--- src/rtl/sa_pkg.sv ---
// Shared types for the split-aware AXI read-data path: split-info FIFO entry and R beat.
// Struct widths follow the SA_* constants; the top-level parameters default to them.
package sa_pkg;
  localparam int SA_MST_AMT        = 4;
  localparam int SA_MST_ID_W       = $clog2(SA_MST_AMT);
  localparam int SA_DATA_WIDTH     = 64;
  localparam int SA_TRANS_MST_ID_W = 5;
  localparam int SA_TRANS_SLV_ID_W = SA_TRANS_MST_ID_W + SA_MST_ID_W;
  localparam int SA_TRANS_RESP_W   = 2;
  localparam int SA_MAX_SPLIT      = 4;
  localparam int SA_SPLIT_CNT_W    = (SA_MAX_SPLIT > 2) ? $clog2(SA_MAX_SPLIT) : 1;

  typedef struct packed {
    logic [SA_SPLIT_CNT_W-1:0]    split_cnt;
    logic [SA_TRANS_SLV_ID_W-1:0] axid;
  } sa_split_info_t;

  typedef struct packed {
    logic [SA_TRANS_SLV_ID_W-1:0] rid;
    logic [SA_DATA_WIDTH-1:0]     rdata;
    logic [SA_TRANS_RESP_W-1:0]   rresp;
    logic                         rlast;
  } sa_r_beat_t;
endpackage

--- src/rtl/sa_r_split_tracker.sv ---
// Outstanding-AR info FIFO plus sub-burst counter; decides whether an RLAST closes the head AR.
// With SA_R_ID_CHECK_EN the head AxID and its validity are exported for the ID check.
module sa_r_split_tracker
  import sa_pkg::*;
#(
  parameter int DEPTH = 8
) (
  input  logic           ACLK_i,
  input  logic           ARESETn_i,
  input  logic           push_i,
  input  sa_split_info_t push_info_i,
  input  logic           pop_i,
  output logic           full_o,
  output logic           last_ok_o
`ifdef SA_R_ID_CHECK_EN
  ,
  output logic                         head_valid_o,
  output logic [SA_TRANS_SLV_ID_W-1:0] head_id_o
`endif
);
  localparam int PTR_W = (DEPTH > 1) ? $clog2(DEPTH) : 1;
  localparam int CNT_W = $clog2(DEPTH + 1);

  sa_split_info_t             r_mem [DEPTH];
  logic [PTR_W-1:0]           r_wr_ptr;
  logic [PTR_W-1:0]           r_rd_ptr;
  logic [CNT_W-1:0]           r_count;
  logic [SA_SPLIT_CNT_W-1:0]  r_sub_idx;
  logic [SA_SPLIT_CNT_W-1:0]  w_head_cnt;
  logic                       w_empty;
  logic                       w_last_sub;
  logic                       w_push;
  logic                       w_pop;

  function automatic logic [PTR_W-1:0] ptr_inc(input logic [PTR_W-1:0] p);
    return (p == PTR_W'(DEPTH - 1)) ? '0 : p + 1'b1;
  endfunction

  assign w_head_cnt = r_mem[r_rd_ptr].split_cnt;
  assign w_empty    = (r_count == '0);
  assign full_o     = (r_count == CNT_W'(DEPTH));
  assign w_last_sub = (r_sub_idx == w_head_cnt);
  assign last_ok_o  = w_empty | w_last_sub;
  // A push while full is dropped even if a pop frees a slot in the same cycle.
  assign w_push     = push_i & ~full_o;
  assign w_pop      = pop_i & ~w_empty & w_last_sub;

`ifdef SA_R_ID_CHECK_EN
  assign head_valid_o = ~w_empty;
  assign head_id_o    = r_mem[r_rd_ptr].axid;
`endif

  always_ff @(posedge ACLK_i) begin
    if (w_push) r_mem[r_wr_ptr] <= push_info_i;
  end

  always_ff @(posedge ACLK_i) begin
    if (!ARESETn_i) begin
      r_wr_ptr  <= '0;
      r_rd_ptr  <= '0;
      r_count   <= '0;
      r_sub_idx <= '0;
    end else begin
      if (w_push) r_wr_ptr <= ptr_inc(r_wr_ptr);
      if (w_pop)  r_rd_ptr <= ptr_inc(r_rd_ptr);
      case ({w_push, w_pop})
        2'b10:   r_count <= r_count + 1'b1;
        2'b01:   r_count <= r_count - 1'b1;
        default: r_count <= r_count;
      endcase
      if (pop_i && !w_empty) r_sub_idx <= w_last_sub ? '0 : r_sub_idx + 1'b1;
    end
  end
endmodule

--- src/rtl/sa_rdata_channel_split.sv ---
// Slave R channel -> 2-entry pipelined skid buffer -> per-master dispatch with split-aware RLAST.
// Optional macro SA_R_ID_CHECK_EN adds the RID/head-AxID check and err_id_mismatch_o.
module sa_rdata_channel_split
  import sa_pkg::*;
#(
  parameter int MST_AMT         = SA_MST_AMT,
  parameter int OUTSTANDING_AMT = 8,
  parameter int MST_ID_W        = $clog2(MST_AMT),
  parameter int DATA_WIDTH      = SA_DATA_WIDTH,
  parameter int TRANS_MST_ID_W  = SA_TRANS_MST_ID_W,
  parameter int TRANS_SLV_ID_W  = TRANS_MST_ID_W + MST_ID_W,
  parameter int TRANS_RESP_W    = SA_TRANS_RESP_W,
  parameter int MAX_SPLIT       = SA_MAX_SPLIT,
  parameter int SPLIT_CNT_W     = (MAX_SPLIT > 2) ? $clog2(MAX_SPLIT) : 1
) (
  input  logic                               ACLK_i,
  input  logic                               ARESETn_i,
  input  logic [TRANS_SLV_ID_W-1:0]          s_RID_i,
  input  logic [DATA_WIDTH-1:0]              s_RDATA_i,
  input  logic [TRANS_RESP_W-1:0]            s_RRESP_i,
  input  logic                               s_RLAST_i,
  input  logic                               s_RVALID_i,
  output logic                               s_RREADY_o,
  input  logic [MST_AMT-1:0]                 dsp_RREADY_i,
  output logic [TRANS_MST_ID_W*MST_AMT-1:0]  dsp_RID_o,
  output logic [DATA_WIDTH*MST_AMT-1:0]      dsp_RDATA_o,
  output logic [TRANS_RESP_W*MST_AMT-1:0]    dsp_RRESP_o,
  output logic [MST_AMT-1:0]                 dsp_RLAST_o,
  output logic [MST_AMT-1:0]                 dsp_RVALID_o,
  input  logic [TRANS_SLV_ID_W-1:0]          AR_AxID_i,
  input  logic [SPLIT_CNT_W-1:0]             AR_split_cnt_i,
  input  logic                               AR_shift_en_i,
  output logic                               AR_stall_o
`ifdef SA_R_ID_CHECK_EN
  ,
  output logic                               err_id_mismatch_o
`endif
);
  sa_r_beat_t           r_buf [2];
  sa_r_beat_t           w_in_beat;
  sa_r_beat_t           w_fwd;
  sa_split_info_t       w_push_info;
  logic                 r_wr_sel;
  logic                 r_rd_sel;
  logic                 r_s_rready;
  logic [1:0]           r_cnt;
  logic [1:0]           w_cnt_next;
  logic                 w_in_hs;
  logic                 w_fwd_valid;
  logic                 w_fwd_ready;
  logic                 w_out_hs;
  logic                 w_last_ok;
  logic [MST_ID_W-1:0]  w_mst_id;
  logic [MST_AMT-1:0]   w_mst_hit;

  assign w_in_beat   = '{rid: s_RID_i, rdata: s_RDATA_i, rresp: s_RRESP_i, rlast: s_RLAST_i};
  assign w_push_info = '{split_cnt: AR_split_cnt_i, axid: AR_AxID_i};
  assign w_in_hs     = s_RVALID_i & r_s_rready;
  assign w_fwd_valid = (r_cnt != 2'd0);
  assign w_fwd       = r_buf[r_rd_sel];
  assign w_out_hs    = w_fwd_valid & w_fwd_ready;
  assign s_RREADY_o  = r_s_rready;

  always_comb begin
    w_cnt_next = r_cnt;
    case ({w_in_hs, w_out_hs})
      2'b10:   w_cnt_next = r_cnt + 2'd1;
      2'b01:   w_cnt_next = r_cnt - 2'd1;
      default: w_cnt_next = r_cnt;
    endcase
  end

  always_ff @(posedge ACLK_i) begin
    if (w_in_hs) r_buf[r_wr_sel] <= w_in_beat;
  end

  // Ready is registered from the next occupancy, so it never admits a third beat.
  always_ff @(posedge ACLK_i) begin
    if (!ARESETn_i) begin
      r_wr_sel   <= 1'b0;
      r_rd_sel   <= 1'b0;
      r_cnt      <= 2'd0;
      r_s_rready <= 1'b1;
    end else begin
      if (w_in_hs)  r_wr_sel <= ~r_wr_sel;
      if (w_out_hs) r_rd_sel <= ~r_rd_sel;
      r_cnt      <= w_cnt_next;
      r_s_rready <= (w_cnt_next < 2'd2);
    end
  end

  assign w_mst_id = w_fwd.rid[TRANS_SLV_ID_W-1 -: MST_ID_W];
  // Beats addressed to a non-existent master are sunk so the slave never deadlocks.
  assign w_fwd_ready = (|w_mst_hit) ? |(w_mst_hit & dsp_RREADY_i) : 1'b1;

  genvar gi;
  generate
    for (gi = 0; gi < MST_AMT; gi++) begin : g_mst
      assign w_mst_hit[gi]    = (w_mst_id == MST_ID_W'(gi));
      assign dsp_RVALID_o[gi] = w_fwd_valid & w_mst_hit[gi];
      assign dsp_RLAST_o[gi]  = w_fwd_valid & w_fwd.rlast & w_last_ok;
      assign dsp_RID_o[gi*TRANS_MST_ID_W +: TRANS_MST_ID_W] = w_fwd.rid[TRANS_MST_ID_W-1:0];
      assign dsp_RDATA_o[gi*DATA_WIDTH +: DATA_WIDTH]       = w_fwd.rdata;
      assign dsp_RRESP_o[gi*TRANS_RESP_W +: TRANS_RESP_W]   = w_fwd.rresp;
    end
  endgenerate

`ifdef SA_R_ID_CHECK_EN
  logic                         w_head_valid;
  logic [SA_TRANS_SLV_ID_W-1:0] w_head_id;
  logic                         r_err_id_mismatch;
`endif

  sa_r_split_tracker #(
    .DEPTH(OUTSTANDING_AMT)
  ) u_tracker (
    .ACLK_i       (ACLK_i),
    .ARESETn_i    (ARESETn_i),
    .push_i       (AR_shift_en_i),
    .push_info_i  (w_push_info),
    .pop_i        (w_out_hs & w_fwd.rlast),
    .full_o       (AR_stall_o),
    .last_ok_o    (w_last_ok)
`ifdef SA_R_ID_CHECK_EN
    ,
    .head_valid_o (w_head_valid),
    .head_id_o    (w_head_id)
`endif
  );

`ifdef SA_R_ID_CHECK_EN
  always_ff @(posedge ACLK_i) begin
    if (!ARESETn_i) r_err_id_mismatch <= 1'b0;
    else r_err_id_mismatch <= w_out_hs & w_head_valid & (w_fwd.rid != w_head_id);
  end
  assign err_id_mismatch_o = r_err_id_mismatch;
`endif
endmodule

--- config.mk ---
export PLATFORM = asap7
export DESIGN_NAME = sa_rdata_channel_split
export DESIGN_NICKNAME = d
export VERILOG_FILES = /design/src/rtl/sa_pkg.sv /design/src/rtl/sa_r_split_tracker.sv /design/src/rtl/sa_rdata_channel_split.sv
export SDC_FILE = /design/constraint.sdc
export NUM_CORES = 1
export LEC_CHECK = 0
export BUFFER_PORTS_ARGS = -buffer_cell BUFx2_ASAP7_75t_R
export CAP_MARGIN = 20
export CORE_ASPECT_RATIO = 0.5
export CORE_MARGIN = 2.5
export CORE_UTILIZATION = 52
export CORNER = WC
export CTS_BUF_LIST = BUFx2_ASAP7_75t_R BUFx4_ASAP7_75t_R BUFx8_ASAP7_75t_R
export CTS_CLUSTER_SIZE = 10
export DETAILED_ROUTE_END_ITERATION = 8
export GPL_ROUTABILITY_DRIVEN = 0
export GPL_TIMING_DRIVEN = 0
export PLACE_DENSITY = 0.83
export SYNTH_ARGS = -nofsm -noshare
export SYNTH_HDL_FRONTEND = slang
export SYNTH_HIERARCHICAL = 1
export SYNTH_MINIMUM_KEEP_SIZE = 0
export SYNTH_SLANG_ARGS = --single-unit
--- constraint.sdc ---
# times in ps, capacitances in fF
create_clock -name ACLK_i -period 870 [get_ports ACLK_i]
set_input_delay 0 -clock ACLK_i [delete_from_list [all_inputs] [get_ports ACLK_i]]
set_output_delay 0 -clock ACLK_i [all_outputs]
set_load 5 [all_outputs]
==> results.py, run 1 <==
metrics = {
    "logic_synthesis": {
        "ys_types": 33,
        "synth_nets": 1167,
        "synth_compound_area_frac": 0.206,
        "yosys.area.top_type": "DFFHQNx1",
        "synth_top_area_share": 0.409,
        "postSynthAreaPerCell_um2": 0.123,
        "synth_comb_area_leader": "simple AND/OR/NAND/NOR gates",
        "synth-adder-area-share": 0.00155,
        "synth-seq-cells": 185,
        "synthSimpleGateAreaFrac": 0.211,
        "synth_cells": 1075,
        "synthTopCellsByArea": "DFFHQNx1, BUFx2, AO21x1",
        "synthesis.area_um2": 132,
        "yosys.area_share.xor_xnor": 0.0122,
        "ys_warn_count": 33,
        "synth_seq_area_share": 0.409,
    },
    "route": {
        "drc": 0,
        "drt_iter0_markers": 161,
        "drt_pass1_iterations": 4,
        "viasPerCell": 6.45,
        "routed-wl-m4_um": 356,
        "ant_nets": 0,
        "wirelength_um": 4300,
        "vias": 12000,
        "drt-m2-wl_um": 1190,
        "wl_per_cell_um": 2.30,
        "dr_wl_m3_um": 2340,
    },
    "timing": {
        "rsz0062_at_grt": "no",
        "final.min_clock_period_ps": 691,
        "drv_slew": 0,
        "slew_headroom": 0.685,
        "hold_viol_final": 0,
        "setup_viol": 0,
        "worstMarginPinSlew_ps": 101,
        "tns_ps": 0,
        "fmax_ghz": 1.45,
        "finalCritPeriodShare": 0.794,
        "clock_skew_ps": 6.98,
    },
    "place": {
        "port_buffers": 377,
        "hpwl_um": 3110,
        "dp.cells": 1532,
    },
    "floorplanning": {
        "placementRows": 40,
        "ios": 385,
        "die_area_um2": 448,
        "fp.dieH_um": 16.3,
        "start_util": 0.544,
        "core_area_um2": 243,
        "die_width_um": 27.5,
    },
    "clocking": {
        "root_buffer": "BUFx8",
        "cts_resized": 0,
        "ctsLongestPathBuffers": 2,
        "clk_latency_ps": 95,
        "cts_tree": "built",
        "cts_setup_buffers": 0,
        "htreeDepth": 4,
        "cts_buffers": 17,
        "clkSinkCount": 185,
        "cts.clk_slew.worst_paths_ps": 25,
        "postCtsHoldBufs": 304,
    },
    "worst_setup_path": {
        "critPathLaunchType": "flip-flop",
        "cp_max_fo": 10,
        "cp.required_ps": 945,
        "cp.arrival_ps": 766,
        "path_class": "flip-flop to flip-flop",
        "reg2reg_depth": 15,
        "cp-end-kind": "flip-flop",
    },
    "cells_and_area": {
        "antenna_cells": 0,
        "layout-drive-gt1-share": 0.625,
        "post-route-util": 0.776,
        "n_fill_cell": 1141,
        "finalNetCount": 1867,
        "syn_to_final_growth_pct": 42.6,
        "instances_no_fill": 1868,
    },
    "grt": {
        "grt-ovfl-total": 0,
        "grtUsageTotal": 0.113,
        "grt_start_max_net_pins": 17,
        "grt_pass1_vias": 11800,
        "grt_pass1_wl_um": 6390,
    },
    "pwr": {
        "vdd_drop_max_v": 0.00398,
        "p_per_area_mw_per_mm2": 7910,
        "p_leak_nw": 2290,
    },
    "flow_run": {
        "cap_viol_max_count": 0,
    },
    "hold_path": {
        "holdPathStages": 5,
        "min_path_type": "input port to flip-flop",
    },
    "run_status": {
        "status": "finished, final reports clean",
    },
}
cells in the final DEF (no fill, tap or decap), types with 4 or more instances in the layout:
cell and instances:
OA21x2 8, AOI21x1 73, OAI21x1 8, AND2x2 97, NAND2x1 18, BUFx6f 4
AO21x1 170, OAI22x1 4, BUFx2 951, NOR2x1 162, INVx2 10, AND3x1 15
BUFx8 20, OR3x1 6, AND4x1 5, INVx1 15, DFFHQNx1 185, XNOR2x2 8
OA211x2 4
area by class of cell:
cell class | count | area, um^2 | area share
clock buffers | 23 | 3.72 | 0.0198
plain buffers | 273 | 20.3 | 0.108
flip-flops and latches | 185 | 53.9 | 0.287
clock inverters | 9 | 0.569 | 0.00302
well taps | 80 | 2.33 | 0.0124
inverters | 19 | 0.889 | 0.00473
repair buffers | 681 | 49.6 | 0.264
multi-input cells | 598 | 56.8 | 0.302
path summary, 6_finish.rpt:
kind         slack [ps]                   from               endpoint
min                   5          AR_shift_en_i  u_tracker/r_mem[6][7]
min reg2reg          98  u_tracker/r_mem[7][7]  u_tracker/r_mem[7][7]
max reg2reg         179              flip-flop   u_tracker/r_count[1]
max                 179              flip-flop   u_tracker/r_count[1]
layer usage:
metal,track usage,vias to the layer above,part of all wire
M6,0,0,0
M4,0.0388,351,0.083
M7,0,-,0
M3,0.269,855,0.54
M1,-,4673,-
M2,0.182,6168,0.28
M5,0.0562,0,0.095
registers in the layout, summed over array words and instances (netlist names), named ones only:
signal / count
s_RREADY_o: 1
u_tracker/r_wr_ptr: 3
u_tracker/r_rd_ptr: 3
u_tracker/r_sub_idx: 2
r_buf: 148
r_cnt: 2
r_wr_sel: 1
u_tracker/r_count: 4
r_rd_sel: 1
u_tracker/r_mem: 16
cell families (layout without fill, tap and decap cells):
logic type | after synthesis | count (layout)
AND/OR/NAND/NOR | 314 | 314
adder cells (fa/ha/maj) | 1 | 1
AO/OA/AOI/OAI | 273 | 273
flip-flops | 185 | 185
buffers and inverters | 292 | 1005
XOR/XNOR | 10 | 10
worst max-delay path, cell delays in order, from the launching register on:
cell and delay (ps):
DFFHQNx1 82, BUFx6f 36, INVx2 14, BUFx4f 37, AOI21x1 31, AO211x2 47, AND3x1 54, AND2x2 45
OAI21x1 28, AO221x1 63, BUFx6f 40, NOR2x1 24, FAx1 75, NAND2x1 29, OA211x2 41, BUFx2 26
cells in the mapped netlist, drive strengths merged:
master	count
AOI211	1
OA211	4
OAI21	8
XOR2	2
AND3	15
AO221	1
AOI21	73
NAND2	19
NAND3	1
AO22	1
NOR2	162
OAI22	4
OR4	3
AO211	2
AO21	171
FA	1
OR3	6
AND5	2
OA21	8
OR2	3
DFFHQN	185
AND2	98
INV	19
BUF	273
AND4	5
XNOR2	8
where the power goes:
group | total, W | internal, W | switching, W
Sequential | 0.000403 | 0.000341 | 0.0000620
Clock | 0.000133 | 0.0000657 | 0.0000675
Combinational | 0.000953 | 0.000405 | 0.000546
metrics by stage:
step | instance area [um^2] | power (W) | worst slack, ps | hold WS [ps]
floorplan | 132 | 0.00107 | 224 | 4.97
detailed placement | 162 | 0.00131 | 182 | 40.9
finish | 188 | 0.00149 | 179 | 4.98
global route | 188 | 0.00153 | 150 | 2.06
global placement | 162 | 0.00130 | 184 | 40.5
CTS | 188 | 0.00148 | 180 | 0.394
Power figures use the tool's default switching activity.
==> inputs of run 2 (changes only) <==
==> constraint.sdc (replaced) <==
# times in ps, capacitances in fF
create_clock -name ACLK_i -period 700 [get_ports ACLK_i]
set_input_delay 0 -clock ACLK_i [delete_from_list [all_inputs] [get_ports ACLK_i]]
set_output_delay 0 -clock ACLK_i [all_outputs]
set_load 5 [all_outputs]
==> run 2 against run 1 <==
Compared with the run above:
- count of clock-buffer cells in the layout unchanged
- final area rose by 0.12%
- global-route usage unchanged
- critical path depth did not move
- combinational power grew 25%
- wire length did not move
- sequential share of layout area about the same
- maximum frequency increased by 3.8%
- largest power group unchanged
==> results.py, run 2 (synthesis gave the netlist of run 1 again) <==
metrics = {
    "run_status": {
        "status": "finished, final reports clean",
    },
    "pwr": {
        "combPwrFrac": 0.640,
        "p_per_area_mw_per_mm2": 9830,
        "vdd_drop_max_v": 0.00495,
        "p_clk_frac": 0.089,
        "swShare": 0.454,
        "finalPower_w": 0.00185,
        "pwr-share-seq": 0.271,
        "p_int_w": 0.00101,
        "p_leak_nw": 2290,
        "switchingPower_w": 0.000841,
    },
    "grt": {
        "grt_pass1_wl_um": 6390,
        "grt-ovfl-total": 0,
        "grt_start_max_net_pins": 17,
        "grt_pass1_vias": 11800,
        "grtUsageTotal": 0.113,
    },
    "place": {
        "hpwl_um": 3110,
        "port_buffers": 377,
    },
    "route": {
        "drt_iter0_markers": 155,
        "wl_per_cell_um": 2.30,
        "routed-wl-m4_um": 349,
        "drt_pass1_iterations": 4,
        "dr_wl_m3_um": 2350,
        "viasPerCell": 6.45,
        "drt-m2-wl_um": 1200,
        "ant_nets": 0,
        "drc": 0,
        "vias": 12100,
        "wirelength_um": 4300,
    },
    "floorplanning": {
        "fp.dieH_um": 16.3,
        "core_area_um2": 243,
        "ios": 385,
        "placementRows": 40,
        "die_area_um2": 448,
        "die_width_um": 27.5,
        "start_util": 0.544,
    },
    "clocking": {
        "cts_tree": "built",
        "root_buffer": "BUFx8",
        "clk_latency_ps": 95,
        "htreeDepth": 4,
        "cts.clk_slew.worst_paths_ps": 29,
        "cts_buffers": 17,
        "clkSinkCount": 185,
        "ctsLongestPathBuffers": 2,
    },
    "worst_setup_path": {
        "regToRegSetupSlack_ps": 34,
        "critPathLaunchType": "flip-flop",
        "cp.required_ps": 775,
        "path_class": "flip-flop to flip-flop",
        "reg2reg_depth": 15,
        "cp.arrival_ps": 741,
        "cp_max_fo": 10,
        "cp-end-kind": "flip-flop",
        "r2r_end": "u_tracker/r_count[1]",
    },
    "timing": {
        "final.min_clock_period_ps": 666,
        "rsz0062_at_grt": "no",
        "finalCritPeriodShare": 0.952,
        "setup_viol": 0,
        "slew_headroom": 0.684,
        "drv_slew": 0,
        "hold_viol_final": 0,
        "worstMarginPinSlew_ps": 101,
        "tns_ps": 0,
        "clock_skew_ps": 6.91,
        "fmax_ghz": 1.50,
    },
    "cells_and_area": {
        "largest_reg_flops": 148,
        "regArea_um2": 53.9,
        "regMostFlops": "r_buf",
        "final_cell_mix": "BUFx2, DFFHQNx1, AO21x1",
        "syn_to_final_growth_pct": 42.8,
        "finalNetCount": 1870,
        "post-route-util": 0.777,
        "layout-drive-gt1-share": 0.626,
        "antenna_cells": 0,
        "top_regs": "r_buf x148, u_tracker/r_mem x16, u_tracker/r_count x4",
        "multi_input_area_um2": 56.9,
        "n_fill_cell": 1136,
        "final_common_cell": "BUFx2",
    },
    "hold_path": {
        "hp-start": "ARESETn_i",
        "min_path_type": "input port to flip-flop",
        "holdPathStages": 5,
        "hold_end": "r_cnt[1]",
    },
    "flow_run": {
        "cap_viol_max_count": 0,
    },
}
## run 2: cell types whose count changed in the layout (fill, tap and decap cells not counted), sizes merged
| cell | before | now |
|---|---|---|
| BUF | 977 | 980 |
## run 2: cell type report
| class | count | share of cell area |
|---|---|---|
| Buffer | 273 | 0.107 |
| Inverter | 19 | 0.00472 |
| Sequential cell | 185 | 0.286 |
| Clock buffer | 23 | 0.0197 |
| Multi-Input combinational cell | 598 | 0.302 |
| Timing Repair Buffer | 684 | 0.265 |
| Clock inverter | 9 | 0.00302 |
| Tap cell | 80 | 0.0124 |
## run 2: layer usage
metal / GRT usage / vias to the layer above / part of all wire
M1: - / 4679 / -
M2: 0.182 / 6220 / 0.28
M7: 0 / - / 0
M5: 0.0562 / 0 / 0.095
M6: 0 / 0 / 0
M4: 0.0388 / 355 / 0.081
M3: 0.269 / 822 / 0.55
## run 2: worst max path at each step
stage	start	endpoint	slack (ps)
finish	flip-flop	u_tracker/r_count[1]	34
global placement	flip-flop	u_tracker/r_count[1]	14
floorplan	flip-flop	u_tracker/r_count[1]	54
CTS	flip-flop	u_tracker/r_count[1]	10
detailed placement	flip-flop	u_tracker/r_count[2]	12
global route	flip-flop	u_tracker/r_count[1]	10
## run 2: worst max-delay path, stage by stage (launching register included)
cell      delay, ps
DFFHQNx1         82
BUFx6f           36
INVx2            14
BUFx4f           38
AOI21x1          26
AO211x2          46
AND3x2           51
AND2x2           40
OAI21x1          20
AO221x1          56
BUFx6f           38
NOR2x1           26
FAx1             77
NAND2x1          29
OA211x2          41
BUFx2            26
## run 2: metrics by stage
| stage | worst slack (ps) | hold WS, ps | cells | area [um^2] |
|---|---|---|---|---|
| after floorplan | 53.7 | 4.97 | 1075 | 132 |
| after global placement | 14.3 | 40.5 | 1532 | 162 |
| after detailed placement | 11.6 | 40.9 | 1532 | 162 |
| after CTS | 9.52 | 0.394 | 1868 | 188 |
| after global routing | 9.53 | 2.06 | 1871 | 188 |
| final | 33.8 | 4.64 | 1871 | 188 |
## run 2: timing repair
item,4_1_cts,5_1_grt
gates resized for setup,0,1
hold endpoints to repair,171,0
endpoints found under the setup margin,0,2
hold buffers,304,0
setup buffers,0,3
## run 2: power by group through the flow
stage	registers [W]	logic, W	clock network [W]
after floorplan	0.000501	0.000828	0
after global placement	0.000506	0.00111	0
after detailed placement	0.000508	0.00112	0
after CTS	0.000500	0.00118	0.000165
after global routing	0.000507	0.00123	0.000173
final	0.000501	0.00119	0.000166
==> inputs of run 3 (changes only) <==
--- a/config.mk
+++ b/config.mk
@@ -5,18 +5,19 @@
 export SDC_FILE = /design/constraint.sdc
 export NUM_CORES = 1
 export LEC_CHECK = 0
+export ABC_AREA = 1
 export BUFFER_PORTS_ARGS = -buffer_cell BUFx2_ASAP7_75t_R
 export CAP_MARGIN = 20
 export CORE_ASPECT_RATIO = 0.5
-export CORE_MARGIN = 2.5
-export CORE_UTILIZATION = 52
+export CORE_MARGIN = 0.75
+export CORE_UTILIZATION = 53
 export CORNER = WC
 export CTS_BUF_LIST = BUFx2_ASAP7_75t_R BUFx4_ASAP7_75t_R BUFx8_ASAP7_75t_R
 export CTS_CLUSTER_SIZE = 10
 export DETAILED_ROUTE_END_ITERATION = 8
 export GPL_ROUTABILITY_DRIVEN = 0
 export GPL_TIMING_DRIVEN = 0
-export PLACE_DENSITY = 0.83
+export PLACE_DENSITY = 0.84
 export SYNTH_ARGS = -nofsm -noshare
 export SYNTH_HDL_FRONTEND = slang
 export SYNTH_HIERARCHICAL = 1
==> run 3 against run 2 <==
Compared with the run above:
- count of clock-buffer cells in the layout increased by 3
- critical path depth up 2
- die area fell by 30%
- combinational power rose by 43%
- synthesized cell count rose by 4.9%
- maximum frequency decreased by 2.1%
- final cell count rose by 2.9%
- worst hold slack lost 0.76 ps
- synthesized area up 4.2%
- sequential power rose by 3%
- clock skew fell by 1.1 ps
- sequential share of layout area decreased by 0.86 points
==> results.py, run 3 <==
metrics = {
    "cells_and_area": {
        "antenna_cells": 0,
        "syn_to_final_growth_pct": 41.3,
        "final_cell_mix": "BUFx2, NOR2x1, DFFHQNx1",
        "largest_reg_flops": 148,
        "final_common_cell": "BUFx2",
        "finalNetCount": 1922,
        "layout-drive-gt1-share": 0.598,
        "instances_no_fill": 1925,
        "regMostFlops": "r_buf",
        "top_regs": "r_buf x148, u_tracker/r_mem x16, u_tracker/r_count x4",
    },
    "logic_synthesis": {
        "synth_top_area_share": 0.392,
        "yosys.area.top_type": "DFFHQNx1",
        "ys_warn_count": 33,
        "synthTopCellsByArea": "DFFHQNx1, BUFx2, NOR2x1",
        "ys.flop_type": "DFFHQNx1",
        "synthesis.area_um2": 138,
        "ys_types": 31,
        "synthMostInstantiatedCell": "BUFx2",
        "synth_seq_area_share": 0.392,
        "synth-seq-cells": 185,
        "synth_nets": 1220,
        "ys_async_sr_fraction": 0,
        "synth_common_cells": "BUFx2, NOR2x1, DFFHQNx1",
        "postSynthAreaPerCell_um2": 0.122,
        "synth_cells": 1128,
    },
    "flow_run": {
        "cap_viol_max_count": 0,
    },
    "clocking": {
        "clkSinkCount": 185,
        "htreeDepth": 4,
        "clk_latency_ps": 91,
        "root_buffer": "BUFx8",
        "cts_tree": "built",
        "cts_resized": 0,
        "ctsLongestPathBuffers": 2,
        "cts_buffers": 17,
        "cts.clk_slew.worst_paths_ps": 26,
    },
    "run_status": {
        "status": "finished, final reports clean",
    },
    "worst_setup_path": {
        "cp_slowest_stage_delay_ps": 81,
        "cp-end-kind": "flip-flop",
        "cp.arrival_ps": 766,
        "cp.required_ps": 786,
        "path_class": "flip-flop to flip-flop",
        "critical-path-slowest-cell": "DFFHQNx1",
        "crit_chain": "BUFx6f > INVx2 > NAND2x1 > NAND2x2 > NAND2x1 > NOR2x1 > NOR2x1 > AOI21x1 > AND2x2 > OA21x2 > NAND3x2 > NOR2x2 > FAx1 > XNOR2x2 > AND2x2 > OAI21x1 > NOR2x2",
        "critPathLaunchType": "flip-flop",
        "critical_path.top_delay_family": "simple AND/OR/NAND/NOR gates",
        "worst-path-stages": 17,
        "cp_max_fo": 9,
        "reg2reg_depth": 17,
        "crit_buf_inv": 2,
    },
    "hold_path": {
        "holdPathStages": 4,
        "min_path_type": "input port to flip-flop",
    },
    "grt": {
        "grt_pass1_wl_um": 5580,
        "grt_start_max_net_pins": 17,
        "grt-ovfl-total": 0,
        "grt_pass1_vias": 12300,
        "grtUsageTotal": 0.136,
    },
    "timing": {
        "finalCritPeriodShare": 0.972,
        "worstMarginPinSlew_ps": 120,
        "rsz0062_at_grt": "no",
        "hold_viol_final": 0,
        "clock_skew_ps": 5.83,
        "slew_headroom": 0.624,
        "setup_viol": 0,
        "fmax_ghz": 1.47,
        "tns_ps": 0,
        "drv_slew": 0,
        "final.min_clock_period_ps": 680,
    },
    "place": {
        "hpwl_um": 2440,
        "port_buffers": 377,
        "dp.cells": 1587,
    },
    "route": {
        "drc": 0,
        "drt_iter0_markers": 120,
        "vias": 12300,
        "wl_per_cell_um": 1.85,
        "wirelength_um": 3550,
        "ant_nets": 0,
        "drt_pass1_iterations": 4,
        "viasPerCell": 6.38,
    },
    "floorplanning": {
        "placementRows": 41,
        "ios": 385,
        "die_area_um2": 313,
        "die_width_um": 24.3,
        "fp.dieH_um": 12.9,
        "start_util": 0.546,
        "core_area_um2": 252,
    },
    "pwr": {
        "vdd_drop_max_v": 0.00738,
        "p_per_area_mw_per_mm2": 12300,
        "p_leak_nw": 2360,
    },
}
## run 3: cell types whose count changed in the layout (fill, tap and decap cells not counted), sizes merged, moves of 5 or more
cell   previous run  this run
NOR2            162       202
INV              28        47
OAI21             8        25
AND2             98        82
AOI21            73        85
XNOR2             8         1
NAND3             1         7
OR3               6         0
AND3             15        20
## run 3: power by group
| part | total [W] | leakage, nW | switching [W] | internal (W) |
|---|---|---|---|---|
| Sequential | 0.000514 | 553 | 0.0000807 | 0.000432 |
| Combinational | 0.00170 | 1730 | 0.000999 | 0.000696 |
| Clock | 0.000174 | 83.1 | 0.0000836 | 0.0000898 |
| Total | 0.00238 | 2360 | 0.00116 | 0.00122 |
## run 3: worst register-to-register path: cells and delay by family, from the launching register on
kind,cells,stage delay [ps]
xor+xnor,1,66
fa+ha+maj,1,41
compound gates,3,96
simple gates,10,339
buf+inv,2,52
flops,1,81
## run 3: timing repair
action                                  CTS  global route
endpoints found under the hold margin   174             0
setup buffers                             2             0
hold buffers                            304             0
endpoints found under the setup margin    1             0
## run 3: final timing paths
kind | slack [ps] | endpoint | start
max | 20 | u_tracker/r_count[2] | flip-flop
min | 4 | r_wr_sel | ARESETn_i
max reg2reg | 20 | u_tracker/r_count[2] | flip-flop
min reg2reg | 96 | flip-flop | u_tracker/r_rd_ptr[1]
## run 3: kinds of logic after synthesis
| family | share of synthesized area |
|---|---|
| compound gates | 0.205 |
| xor+xnor | 0.00583 |
| fa+ha+maj | 0.00148 |
| buf+inv | 0.163 |
| flops | 0.392 |
| simple gates | 0.232 |
## run 3: metrics by stage
| stage | instance area, um^2 | util | hold slack (ps) | worst slack, ps | total power (W) |
|---|---|---|---|---|---|
| finish | 194 | 0.772 | 3.89 | 19.6 | 0.00238 |
| global placement | 167 | 0.665 | 33.3 | 6.71 | 0.00212 |
| detailed placement | 167 | 0.665 | 34.1 | 0.705 | 0.00214 |
| floorplan | 138 | - | -9.08 | 37.3 | 0.00173 |
| CTS | 194 | 0.772 | 2.02 | 19.2 | 0.00237 |
| global route | 194 | 0.772 | 1.33 | 0.185 | 0.00245 |
## run 3: metal layers
layer / GRT usage / up-vias / routed length [um] / share of wire
M1: - / 4808 / - / -
M2: 0.261 / 6297 / 1140 / 0.32
M3: 0.315 / 850 / 1890 / 0.53
M4: 0.0326 / 333 / 293 / 0.082
M5: 0.0504 / 0 / 231 / 0.065
M6: 0 / 0 / 0 / 0
M7: 0 / - / 0 / 0
## run 3: area by class of cell
class                           instances  area, um^2
Multi-Input combinational cell        634        61.2
Fill cell                            1089        57.4
Sequential cell                       185        53.9
Timing Repair Buffer                  683        49.8
Buffer                                268        20.2
Clock buffer                           26        4.14
Tap cell                               82        2.39
Inverter                               41        2.17
Clock inverter                          6       0.452
